[src/rtl/io_pkg.sv]
// Shared constants and types for the processor I/O port unit and its TX FIFO.
package io_pkg;

  localparam int DATA_W_DEFAULT   = 16;
  localparam int TX_DEPTH_DEFAULT = 4;

  // Bit positions inside the sticky status vector.
  localparam int STAT_TX_OVF = 1;
  localparam int STAT_RX_UDF = 0;

  typedef logic [1:0] status_t;

endpackage

[src/rtl/io_fifo.sv]
// Power-of-two FIFO with extra-MSB pointers; the head word is read from flops only.
module io_fifo
  import io_pkg::*;
#(
  parameter int DATA_W = DATA_W_DEFAULT,
  parameter int DEPTH  = TX_DEPTH_DEFAULT
) (
  input  logic              clk,
  input  logic              rst,
  input  logic              push,
  input  logic              pop,
  input  logic [DATA_W-1:0] wdata,
  output logic [DATA_W-1:0] rdata,
  output logic              full,
  output logic              empty
);

  localparam int AW = $clog2(DEPTH);
  localparam logic [AW:0] PTR_ONE = {{AW{1'b0}}, 1'b1};

  logic [DATA_W-1:0] mem_q [DEPTH];
  logic [AW:0]       wptr_q, wptr_d;
  logic [AW:0]       rptr_q, rptr_d;
  logic              popOk, pushOk;

  assign empty  = (wptr_q == rptr_q);
  assign full   = (wptr_q[AW] != rptr_q[AW]) && (wptr_q[AW-1:0] == rptr_q[AW-1:0]);
  assign popOk  = pop & ~empty;
  // A push into a full FIFO is only legal when the head slot is freed this cycle.
  assign pushOk = push & (~full | popOk);
  assign rdata  = mem_q[rptr_q[AW-1:0]];

  always_comb begin
    wptr_d = wptr_q;
    rptr_d = rptr_q;
    if (pushOk) wptr_d = wptr_q + PTR_ONE;
    if (popOk)  rptr_d = rptr_q + PTR_ONE;
  end

  always_ff @(posedge clk or negedge rst) begin
    if (!rst) begin
      wptr_q <= '0;
      rptr_q <= '0;
      for (int i = 0; i < DEPTH; i++) mem_q[i] <= '0;
    end else begin
      wptr_q <= wptr_d;
      rptr_q <= rptr_d;
      if (pushOk) mem_q[wptr_q[AW-1:0]] <= wdata;
    end
  end

endmodule

[src/rtl/io_port_unit.sv]
// Processor I/O port: buffered OUT path to a valid/ready sink, one-word IN holding
// register from a valid/ready source, and sticky overflow/underflow flags.
module io_port_unit
  import io_pkg::*;
#(
  parameter int DATA_W   = DATA_W_DEFAULT,
  parameter int TX_DEPTH = TX_DEPTH_DEFAULT
) (
  input  logic              clk,
  input  logic              rst,
  input  logic              out_wr,
  input  logic [DATA_W-1:0] out_data,
  input  logic              in_rd,
  output logic [DATA_W-1:0] in_data,
  output logic              in_valid,
  output logic              tx_valid,
  input  logic              tx_ready,
  output logic [DATA_W-1:0] tx_data,
  input  logic              rx_valid,
  output logic              rx_ready,
  input  logic [DATA_W-1:0] rx_data,
  output logic              tx_full,
  output logic [1:0]        status,
  input  logic              status_clr
);

  logic              fifoFull, fifoEmpty;
  logic              popFire, pushFire, txOverflow;
  logic              rxFire, rxUnderflow;
  logic [DATA_W-1:0] inData_q, inData_d;
  logic              inValid_q, inValid_d;
  status_t           status_q, status_d;

  assign popFire    = ~fifoEmpty & tx_ready;
  assign pushFire   = out_wr & (~fifoFull | popFire);
  assign txOverflow = out_wr & fifoFull & ~popFire;

  io_fifo #(
    .DATA_W (DATA_W),
    .DEPTH  (TX_DEPTH)
  ) u_txFifo (
    .clk   (clk),
    .rst   (rst),
    .push  (pushFire),
    .pop   (popFire),
    .wdata (out_data),
    .rdata (tx_data),
    .full  (fifoFull),
    .empty (fifoEmpty)
  );

  assign tx_valid = ~fifoEmpty;
  assign tx_full  = fifoFull;

  // The holding register may refill in the same cycle the processor consumes it.
  assign rx_ready    = ~inValid_q | in_rd;
  assign rxFire      = rx_valid & rx_ready;
  assign rxUnderflow = in_rd & ~inValid_q;

  always_comb begin
    inData_d  = inData_q;
    inValid_d = inValid_q;
    status_d  = status_q;
    if (rxFire) begin
      inData_d  = rx_data;
      inValid_d = 1'b1;
    end else if (in_rd) begin
      inValid_d = 1'b0;
    end
    // Clear first so a coincident set event takes priority.
    if (status_clr) status_d = '0;
    if (txOverflow)  status_d[STAT_TX_OVF] = 1'b1;
    if (rxUnderflow) status_d[STAT_RX_UDF] = 1'b1;
  end

  always_ff @(posedge clk or negedge rst) begin
    if (!rst) begin
      inData_q  <= '0;
      inValid_q <= 1'b0;
      status_q  <= '0;
    end else begin
      inData_q  <= inData_d;
      inValid_q <= inValid_d;
      status_q  <= status_d;
    end
  end

  assign in_data  = inData_q;
  assign in_valid = inValid_q;
  assign status   = status_q;

endmodule
[config.mk]
export PLATFORM = asap7
export DESIGN_NAME = io_port_unit
export DESIGN_NICKNAME = d
export VERILOG_FILES = /design/src/rtl/io_pkg.sv /design/src/rtl/io_fifo.sv /design/src/rtl/io_port_unit.sv
export SDC_FILE = /design/constraint.sdc
export NUM_CORES = 1
export LEC_CHECK = 0
export ABC_AREA = 1
export BUFFER_PORTS_ARGS = -buffer_cell BUFx2_ASAP7_75t_R
export CAP_MARGIN = 25
export CORE_MARGIN = 3
export CORE_UTILIZATION = 64
export CORNER = BC
export CTS_CLUSTER_SIZE = 12
export DETAILED_ROUTE_END_ITERATION = 8
export GPL_ROUTABILITY_DRIVEN = 1
export MAX_ROUTING_LAYER = M5
export PLACE_DENSITY = 0.88
export SLEW_MARGIN = 10
export SYNTH_ARGS = -nofsm -noshare
export SYNTH_HDL_FRONTEND = slang
export SYNTH_SLANG_ARGS = --single-unit
[constraint.sdc]
# times in ps, capacitances in fF
create_clock -name clk -period 350 [get_ports clk]
set_clock_uncertainty 5 [all_clocks]
set_input_delay 70 -clock clk [delete_from_list [all_inputs] [get_ports clk]]
set_output_delay 70 -clock clk [all_outputs]
set_load 2 [all_outputs]
==> flow_metrics.py, run 1 <==
metrics = {
    "status": {
        "outcome": "completed",
    },
    "setup_path": {
        "crit-reg2reg-capture": "u_txFifo.mem_q[30]",
        "cp_slowest_stage_delay_ps": 51,
        "worst-endpoint-arrival_ps": 241,
        "worst_setup_path_start_kind": "flip-flop",
        "critical_path.startpoint": "u_txFifo.rptr_q[0]",
        "rrSetupSlack_ps": 82,
        "setup.worst_path.end": "tx_data[0]",
        "timing.critical_path.required_ps": 275,
        "crit_path_end_kind": "primary output",
        "cp_slowest_cell": "DFFASRHQNx1",
        "path_cells": "BUFx6f -> NOR2x1 -> AO22x1 -> AO21x1 -> BUFx2",
        "worst_r2r_path_depth": 6,
        "worstReg2RegStart": "u_txFifo.wptr_q[1]",
        "worst-path-max-fanout": 35,
        "timing.setup.critical_path_class": "reg -> out",
    },
    "yosys": {
        "synth_simple_gate_area_share_pct": 27.5,
        "synth_seq_cells": 89,
        "synth_cell_types": 25,
        "synth_async_sr_flop_share_pct": 100,
        "synth_adder_area_share_pct": 0,
        "synthFlopType": "DFFASRHQNx1",
        "post_synth_instance_area_um2": 81.4,
        "post_synth.cell_area_avg_um2": 0.146,
        "netlist_instances": 559,
        "synth-compound-area-share_pct": 18.1,
        "synth_comb_area_leader": "simple AND/OR/NAND/NOR gates",
        "synthesis.yosys.warnings": 1,
        "xor_xnor_fraction_of_synth_area_pct": 1.41,
        "synth_sequential_area_ratio_pct": 41.4,
    },
    "clock_network": {
        "deepest_level_of_the_cts_h_tree": 3,
        "cts_buffers": 9,
        "holdBufCountCts": 0,
        "clkSinkCount": 89,
        "tritoncts": "done",
        "worst_setup_hold_path_clk_slew_ps": 20,
        "clock-root-buffer": "BUFx4",
        "clk-insertion-delay-late_ps": 48,
        "post-cts-setup-buffer-count": 0,
        "cts_repair_resize_count": 0,
        "max-clock-path-buffers": 2,
    },
    "drt": {
        "drt-wirelength-per-cell_um": 2.13,
        "drt_drc_violations_left": 0,
        "wl_m3_um": 828,
        "m2Wirelength_um": 528,
        "post_drt_via_cell_ratio": 6.66,
        "initialDrtViolationCount": 93,
        "routed_wl_um": 1660,
        "drtAntennaViolNets": 0,
        "drt_pre_antenna_iters": 6,
        "m4RoutedLength_um": 184,
        "vias": 5200,
    },
    "sta": {
        "setup_repair_after_global_routing_missed_its_margin": "false",
        "finalCritPeriodShare_pct": 90.3,
        "timing.max_slew.rel_slack_pct": 50.8,
        "final-setup-viol-count": 0,
        "slew_viol_final": 0,
        "final_hold_viol_count": 0,
        "slew_at_the_pin_closest_to_its_max_slew_limit_ps": 158,
        "setup_tns_ps": 0,
        "min_period_ps": 316,
        "timing_limited_maximum_frequency_mhz": 3160,
    },
    "pwr": {
        "power.static_leakage_nw": 42.0,
        "share_seq_of_total_power_pct": 29.6,
        "clkPwrFrac_pct": 13.8,
        "power_frac_comb_pct": 56.6,
        "swShare_pct": 45.4,
        "intPower_mw": 1.21,
        "peakVddDrop_v": 0.0110,
        "total_switching_power_mw": 1.00,
        "cellPowerDensity_nw_per_um2": 24000,
    },
    "grt": {
        "track_usage_pct": 8.89,
        "grt_pass1_wl_um": 2620,
        "grt_max_degree": 66,
        "globalRouteOverflowTotal": 0,
        "first_global_vias": 4887,
    },
    "floorplanning": {
        "top_level_ports": 77,
        "placement_rows": 40,
        "floorplan.die.height_um": 17.3,
        "core_box_area_um2": 121,
        "die_width_um": 17.3,
        "design.die.area_um2": 299,
        "initial_core_util_pct": 67.1,
    },
    "run": {
        "cap_violations": 0,
    },
    "placed_design": {
        "dp.final_hpwl_um": 1240,
        "place.port_buffers": 76,
        "placed_area_um2": 89.6,
        "gp_routability_congestion": 0.583,
    },
    "finish": {
        "diodes": 0,
        "share_of_final_layout_standard_cells_stronger_than_drive_strength_1_pct": 20.3,
        "final_net_count": 735,
        "final_cell_area_um2": 92.0,
        "layout-area-overhead-vs-synth_pct": 13.0,
    },
    "hold_path": {
        "timing.hold.worst.class": "in -> reg",
        "holdCritStartpoint": "rx_data[5]",
    },
}
==> critical path: cells and delay by family (launching register included) <==
| kind | cells | cell delay, ps |
|---|---|---|
| compound gates | 2 | 46 |
| flops | 1 | 51 |
| buf+inv | 2 | 44 |
| simple gates | 1 | 43 |
==> synthesized netlist by cell type, types with 3 or more instances <==
cell         count  area share [%]
AND2x2           5            0.54
AO21x1          50             5.4
AO22x1          17             2.7
BUFx12f          3            0.97
BUFx2           31             2.8
BUFx3           10             1.1
BUFx6f           7             1.3
DFFASRHQNx1     89              41
INVx1           93             5.0
NAND2x1         61             6.6
NAND2x2         10             1.8
NAND3x1         54              11
NAND3x2         10             3.6
NOR2x1          34             3.7
OAI21x1         67             9.6
XNOR2x2          3            0.59
==> layout by cell type (no fill, tap or decap), types with 5 or more instances in the layout <==
cell         instances
NAND2x1             61
BUFx2               76
INVx1               93
BUFx4                9
BUFx3                9
BUFx12               5
DFFASRHQNx1         89
NAND2x2             10
OAI21x1             67
NAND3x2             10
AO21x1              50
TIEHIx1             89
AND2x2               5
BUFx6f               6
NAND3x1             54
AO22x1              17
NOR2x1              34
==> stage by stage <==
step	std cells	power (mW)	hold slack, ps	utilization, %	setup WS [ps]
after floorplan	647	1.75	37.3	-	132
after global placement	764	1.90	38.5	73.8	92.0
after detailed placement	765	1.92	38.9	73.9	91.1
after CTS	781	2.22	25.3	75.8	37.0
after global routing	781	2.29	22.5	75.8	21.7
final	781	2.21	26.4	75.8	33.8
==> cell type report <==
class / instances / area, um^2
multi-input cells: 321 / 38.3
flip-flops and latches: 89 / 33.7
repair buffers: 91 / 7.20
tie cells: 89 / 3.89
fillers: 599 / 29.3
clock buffers: 15 / 2.26
clock inverters: 1 / 0.102
inverters: 95 / 4.18
well taps: 80 / 2.33
==> sequential cells by signal (all words and copies together) (netlist names) <==
| signal | flops |
|---|---|
| in_data | 16 |
| in_valid | 1 |
| status | 2 |
| u_txFifo.mem_q | 64 |
| u_txFifo.rptr_q | 3 |
| u_txFifo.wptr_q | 3 |
==> power groups by stage <==
stage                     combinational [mW]  sequential, mW  clock, mW
after floorplan                         1.10           0.648          0
after global placement                  1.23           0.663          0
after detailed placement                1.26           0.666          0
after CTS                               1.26           0.655      0.306
after global routing                    1.31           0.662      0.319
final                                   1.25           0.654      0.306
==> how the worst min path moves through the flow <==
stage          slack (ps)  depth (start not counted)                 end
6_report               26                          2          in_data[5]
5_1_grt                23                          2          in_data[8]
4_1_cts                25                          2          in_data[3]
3_5_place_dp           39                          1  u_txFifo.wptr_q[2]
3_3_place_gp           38                          1  u_txFifo.wptr_q[2]
2_1_floorplan          37                          1  u_txFifo.wptr_q[2]
==> layer usage <==
layer | share of wire [%] | vias to the layer above | GRT usage (%)
M1 | - | 1922 | -
M2 | 32 | 2847 | 14.2
M3 | 50 | 353 | 13.7
M4 | 11 | 78 | 1.92
M5 | 7.3 | 0 | 3.53
M6 | 0 | 0 | -
M7 | 0 | - | -
==> cell families after synthesis <==
logic type,count (synthesis)
AOI/OAI and AO/OA,137
xor gates and xnor gates,7
buffers and inverters,148
DFF,89
other,1
and+or+nand+nor,177
Note: power is estimated with default switching activity, not from simulation.
==> run 2, diff against run 1 <==
Settings changed: CORE_ASPECT_RATIO set to 1.75.
==> run 2 against run 1 <==
Against the previous run:
- die area is 1.8% higher
- setup slack worse by 15 ps
- flip-flop and latch count stayed put
- wire length is 1.1% higher
- utilization is 1.7 points lower
- sequential power is 3% higher
- worst hold slack better by 0.54 ps
- critical endpoint is now tx_data[11]
- largest power group unchanged
- highest routed layer unchanged
==> flow_metrics.py, run 2 (synthesis results as in run 1) <==
metrics = {
    "status": {
        "outcome": "completed",
    },
    "grt": {
        "first_global_vias": 4911,
        "grt_pass1_wl_um": 2630,
        "globalRouteOverflowTotal": 0,
        "track_usage_pct": 8.78,
        "grt_max_degree": 48,
    },
    "clock_network": {
        "clk-insertion-delay-late_ps": 48,
        "post-cts-setup-buffer-count": 0,
        "max-clock-path-buffers": 2,
        "holdBufCountCts": 0,
        "cts_buffers": 9,
        "clkSinkCount": 89,
        "tritoncts": "done",
        "cts_repair_resize_count": 0,
        "worst_setup_hold_path_clk_slew_ps": 22,
        "deepest_level_of_the_cts_h_tree": 3,
        "clock-root-buffer": "BUFx4",
    },
    "setup_path": {
        "timing.setup.critical_path_class": "reg -> out",
        "cp_slowest_cell": "DFFASRHQNx1",
        "path_cells": "NOR2x1 -> AO22x1 -> AO21x1 -> BUFx2",
        "rrSetupSlack_ps": 62,
        "worst_setup_path_start_kind": "flip-flop",
        "worstReg2RegStart": "u_txFifo.rptr_q[1]",
        "worst-path-max-fanout": 17,
        "worst_r2r_path_depth": 8,
        "worst-endpoint-arrival_ps": 256,
        "crit_path_end_kind": "primary output",
        "cp_slowest_stage_delay_ps": 79,
        "timing.critical_path.required_ps": 275,
        "crit-reg2reg-capture": "u_txFifo.mem_q[46]",
    },
    "sta": {
        "min_period_ps": 331,
        "final-setup-viol-count": 0,
        "final_hold_viol_count": 0,
        "slew_viol_final": 0,
        "finalCritPeriodShare_pct": 94.6,
        "timing.max_slew.rel_slack_pct": 49.8,
        "setup_tns_ps": 0,
        "timing_limited_maximum_frequency_mhz": 3020,
        "slew_at_the_pin_closest_to_its_max_slew_limit_ps": 160,
        "setup_repair_after_global_routing_missed_its_margin": "false",
    },
    "hold_path": {
        "timing.hold.worst.class": "in -> reg",
        "worst_hold_endpoint": "in_data[7]",
        "hold-path-cell-count": 2,
        "holdCritStartpoint": "rx_data[7]",
    },
    "finish": {
        "mostFrequentLayoutCells": "93 x INVx1, 89 x DFFASRHQNx1, 89 x TIEHIx1, 77 x BUFx2, 67 x OAI21x1",
        "final_common_cell": "INVx1",
        "registers.top_by_ff_count": "u_txFifo.mem_q",
        "share_of_final_layout_standard_cells_stronger_than_drive_strength_1_pct": 20.0,
        "final_net_count": 733,
        "flip_flop_count_of_the_largest_register_all_copies_and_words_added": 64,
        "layout-area-overhead-vs-synth_pct": 12.6,
        "final_cell_area_um2": 91.7,
        "final_core_utilization_pct": 74.2,
        "final_cells": 807,
        "diodes": 0,
        "filler_cell_count": 629,
    },
    "floorplanning": {
        "die_width_um": 14.5,
        "core_box_area_um2": 124,
        "initial_core_util_pct": 65.9,
        "design.die.area_um2": 304,
        "top_level_ports": 77,
        "floorplan.die.height_um": 20.9,
        "placement_rows": 54,
    },
    "placed_design": {
        "place.port_buffers": 76,
        "placed_area_um2": 90.2,
        "placed_cells_incl_taps": 791,
        "gp_routability_congestion": 0.603,
        "dp.final_hpwl_um": 1250,
    },
    "pwr": {
        "power_frac_comb_pct": 58.2,
        "swShare_pct": 47.4,
        "clkPwrFrac_pct": 10.3,
        "share_seq_of_total_power_pct": 31.5,
        "peakVddDrop_v": 0.00630,
        "cellPowerDensity_nw_per_um2": 23200,
        "intPower_mw": 1.12,
        "power.static_leakage_nw": 40.9,
        "total_switching_power_mw": 1.01,
    },
    "drt": {
        "drt_pre_antenna_iters": 2,
        "m2Wirelength_um": 563,
        "initialDrtViolationCount": 82,
        "post_drt_via_cell_ratio": 6.45,
        "drt_drc_violations_left": 0,
        "m4RoutedLength_um": 177,
        "wl_m3_um": 894,
        "routed_wl_um": 1680,
        "drt-wirelength-per-cell_um": 2.08,
        "vias": 5204,
        "drtAntennaViolNets": 0,
    },
    "run": {
        "cap_violations": 0,
    },
}
## run 2: cell count changes in the layout (fill, tap and decap cells not counted)
| cell | previous run | this run |
|---|---|---|
| BUFx2 | 76 | 77 |
| INVx3 | 0 | 5 |
| BUFx6f | 6 | 4 |
| INVx5 | 1 | 0 |
| BUFx12 | 5 | 0 |
## run 2: worst max-delay path by stage
| stage | from | endpoint | slack (ps) | cells past startpoint |
|---|---|---|---|---|
| floorplan | u_txFifo.rptr_q[1] | tx_data[11] | 132 | 6 |
| CTS | u_txFifo.rptr_q[0] | tx_data[12] | 21 | 4 |
| detailed placement | u_txFifo.rptr_q[0] | tx_data[12] | 75 | 4 |
| global route | u_txFifo.rptr_q[0] | tx_data[11] | 12 | 4 |
| global placement | u_txFifo.rptr_q[0] | tx_data[12] | 78 | 4 |
| finish | u_txFifo.rptr_q[0] | tx_data[11] | 19 | 4 |
## run 2: cell type report
cell class              instances  area (um^2)  share of cell area (%)
repair buffers                 89         6.91                    7.54
clock buffers                  11         1.17                    1.27
tie cells                      89         3.89                    4.25
multi-input cells             321         38.3                    41.8
flip-flops and latches         89         33.7                    36.8
inverters                      95         4.18                    4.56
clock inverters                 5        0.365                   0.398
well taps                     108         3.15                    3.43
## run 2: power by group through the flow
stage	Clock [mW]	Combinational [mW]	Sequential (mW)
2_1_floorplan	0	1.10	0.648
3_3_place_gp	0	1.22	0.678
3_5_place_dp	0	1.24	0.682
4_1_cts	0.218	1.24	0.671
5_1_grt	0.231	1.29	0.680
6_report	0.220	1.24	0.671
## run 2: metrics by stage
step / worst slack (ps) / hold slack [ps] / total power, mW
global route: 12.5 / 24.9 / 2.20
global placement: 78.3 / 39.2 / 1.90
detailed placement: 75.3 / 40.0 / 1.92
floorplan: 132 / 37.3 / 1.75
CTS: 21.2 / 26.4 / 2.13
finish: 18.9 / 26.9 / 2.13
## run 2: per-layer routing
| metal | share of wire (%) | GRT usage [%] | up-vias |
|---|---|---|---|
| M1 | - | - | 1923 |
| M2 | 34 | 14.1 | 2906 |
| M3 | 53 | 14.7 | 329 |
| M4 | 11 | 2.20 | 46 |
| M5 | 2.7 | 1.58 | 0 |
| M6 | 0 | - | 0 |
| M7 | 0 | - | - |
## run 2: critical path, delay by kind of cell (launching register included)
family	cells	cell delay, ps
flip-flops	1	79
AND/OR/NAND/NOR	1	63
AO/OA/AOI/OAI	2	47
buffers and inverters	1	16
==> run 3, diff against run 2 <==
Settings changed: RECOVER_POWER set to 25.
==> run 3 against run 2 <==
Against the previous run:
- critical path depth unchanged
- first-iteration DRC count unchanged
- largest power group unchanged
- design area about the same
- sequential power about the same
- critical path type unchanged
- flip-flop and latch count unchanged
==> flow_metrics.py, run 3 (synthesis results as in run 1) <==
metrics = {
    "grt": {
        "globalRouteOverflowTotal": 0,
        "grt_pass1_wl_um": 2630,
        "grt_max_degree": 48,
        "first_global_vias": 4911,
        "track_usage_pct": 8.78,
    },
    "drt": {
        "drt_pre_antenna_iters": 2,
        "post_drt_via_cell_ratio": 6.45,
        "drt_drc_violations_left": 0,
        "initialDrtViolationCount": 82,
        "drt-wirelength-per-cell_um": 2.08,
        "routed_wl_um": 1680,
        "drtAntennaViolNets": 0,
        "vias": 5204,
    },
    "setup_path": {
        "crit_path_end_kind": "primary output",
        "path_cells": "NOR2x1 -> AO22x1 -> AO21x1 -> BUFx2",
        "worst_setup_path_start_kind": "flip-flop",
        "worst-path-max-fanout": 17,
        "worst-endpoint-arrival_ps": 256,
        "timing.critical_path.required_ps": 275,
        "cp_slowest_cell": "DFFASRHQNx1",
        "timing.setup.critical_path_class": "reg -> out",
        "cp_slowest_stage_delay_ps": 79,
    },
    "clock_network": {
        "post-cts-setup-buffer-count": 0,
        "cts_repair_resize_count": 0,
        "tritoncts": "done",
        "deepest_level_of_the_cts_h_tree": 3,
        "worst_setup_hold_path_clk_slew_ps": 22,
        "max-clock-path-buffers": 2,
        "clk-insertion-delay-late_ps": 48,
        "clkSinkCount": 89,
        "holdBufCountCts": 0,
        "clock-root-buffer": "BUFx4",
        "cts_buffers": 9,
    },
    "floorplanning": {
        "floorplan.die.height_um": 20.9,
        "die_width_um": 14.5,
        "top_level_ports": 77,
        "initial_core_util_pct": 65.9,
        "design.die.area_um2": 304,
        "core_box_area_um2": 124,
        "placement_rows": 54,
    },
    "finish": {
        "regArea_um2": 33.7,
        "final_net_count": 733,
        "final_common_cell": "INVx1",
        "layout-area-overhead-vs-synth_pct": 12.5,
        "mostFrequentLayoutCells": "93 x INVx1, 89 x DFFASRHQNx1, 89 x TIEHIx1, 78 x BUFx2, 67 x OAI21x1",
        "registers.top_by_ff_count": "u_txFifo.mem_q",
        "diodes": 0,
        "multi_input_area_um2": 38.3,
        "share_of_final_layout_standard_cells_stronger_than_drive_strength_1_pct": 20.0,
        "flip_flop_count_of_the_largest_register_all_copies_and_words_added": 64,
        "filler_cell_count": 631,
    },
    "sta": {
        "timing.max_slew.rel_slack_pct": 47.9,
        "setup_repair_after_global_routing_missed_its_margin": "false",
        "final-setup-viol-count": 0,
        "slew_viol_final": 0,
        "finalCritPeriodShare_pct": 94.6,
        "timing_limited_maximum_frequency_mhz": 3020,
        "setup_tns_ps": 0,
        "final_hold_viol_count": 0,
        "slew_at_the_pin_closest_to_its_max_slew_limit_ps": 167,
        "min_period_ps": 331,
    },
    "placed_design": {
        "dp.final_hpwl_um": 1250,
        "gp_routability_congestion": 0.603,
        "place.port_buffers": 76,
    },
    "pwr": {
        "pwr_total_mw": 2.13,
        "power.static_leakage_nw": 40.8,
        "peakVddDrop_v": 0.00630,
        "cellPowerDensity_nw_per_um2": 23200,
    },
    "status": {
        "outcome": "completed",
    },
    "hold_path": {
        "timing.hold.worst.class": "in -> reg",
    },
    "run": {
        "cap_violations": 0,
    },
}
==> run 3: cell count changes in the layout (fill, tap and decap cells not counted) <==
| cell | change |
|---|---|
| BUFx2 | +1 |
| BUFx6f | -1 |
==> run 3: final timing paths <==
kind,startpoint,slack [ps],end,cells after the start
max,u_txFifo.rptr_q[0],19,tx_data[11],4
min,rx_data[7],27,in_data[7],2
max reg2reg,u_txFifo.rptr_q[1],62,u_txFifo.mem_q[46],8
min reg2reg,in_valid,40,status[0],1
max in group asynchronous,rst,174,status[1],2
min in group asynchronous,rst,37,u_txFifo.mem_q[49],1
==> run 3: layer usage <==
layer	global-route usage, %	up-vias	wire length, um
M1	-	1923	-
M2	14.1	2906	563
M3	14.7	329	894
M4	2.20	46	177
M5	1.58	0	45
M6	-	0	0
M7	-	-	0
==> run 3: final cells by class <==
class	count	share of cell area [%]
clock buffers	11	1.27
flip-flops and latches	89	36.8
multi-input cells	321	41.8
repair buffers	89	7.46
well taps	108	3.44
tie cells	89	4.25
clock inverters	5	0.398
inverters	95	4.57
==> run 3: through the flow <==
step	utilization [%]	setup slack [ps]	hold WS (ps)	cell area, um^2	cells
after floorplan	-	132	37.3	85.3	647
after global placement	72.9	78.3	39.2	90.2	791
final	74.1	18.9	26.9	91.6	807
after global routing	74.1	12.5	24.9	91.6	807
after CTS	74.2	21.2	26.4	91.7	807
after detailed placement	72.9	75.3	40.0	90.2	791
==> run 3: power breakdown <==
group	switching [mW]	internal, mW	total (mW)
clock	0.134	0.0855	0.220
sequential	0.0983	0.573	0.671
combinational	0.778	0.461	1.24
==> run 3: critical path, delay by kind of cell, from the launching register on <==
family	cells	cell delay, ps
flip-flops	1	79
AND/OR/NAND/NOR	1	63
AO/OA/AOI/OAI	2	47
buffers and inverters	1	16
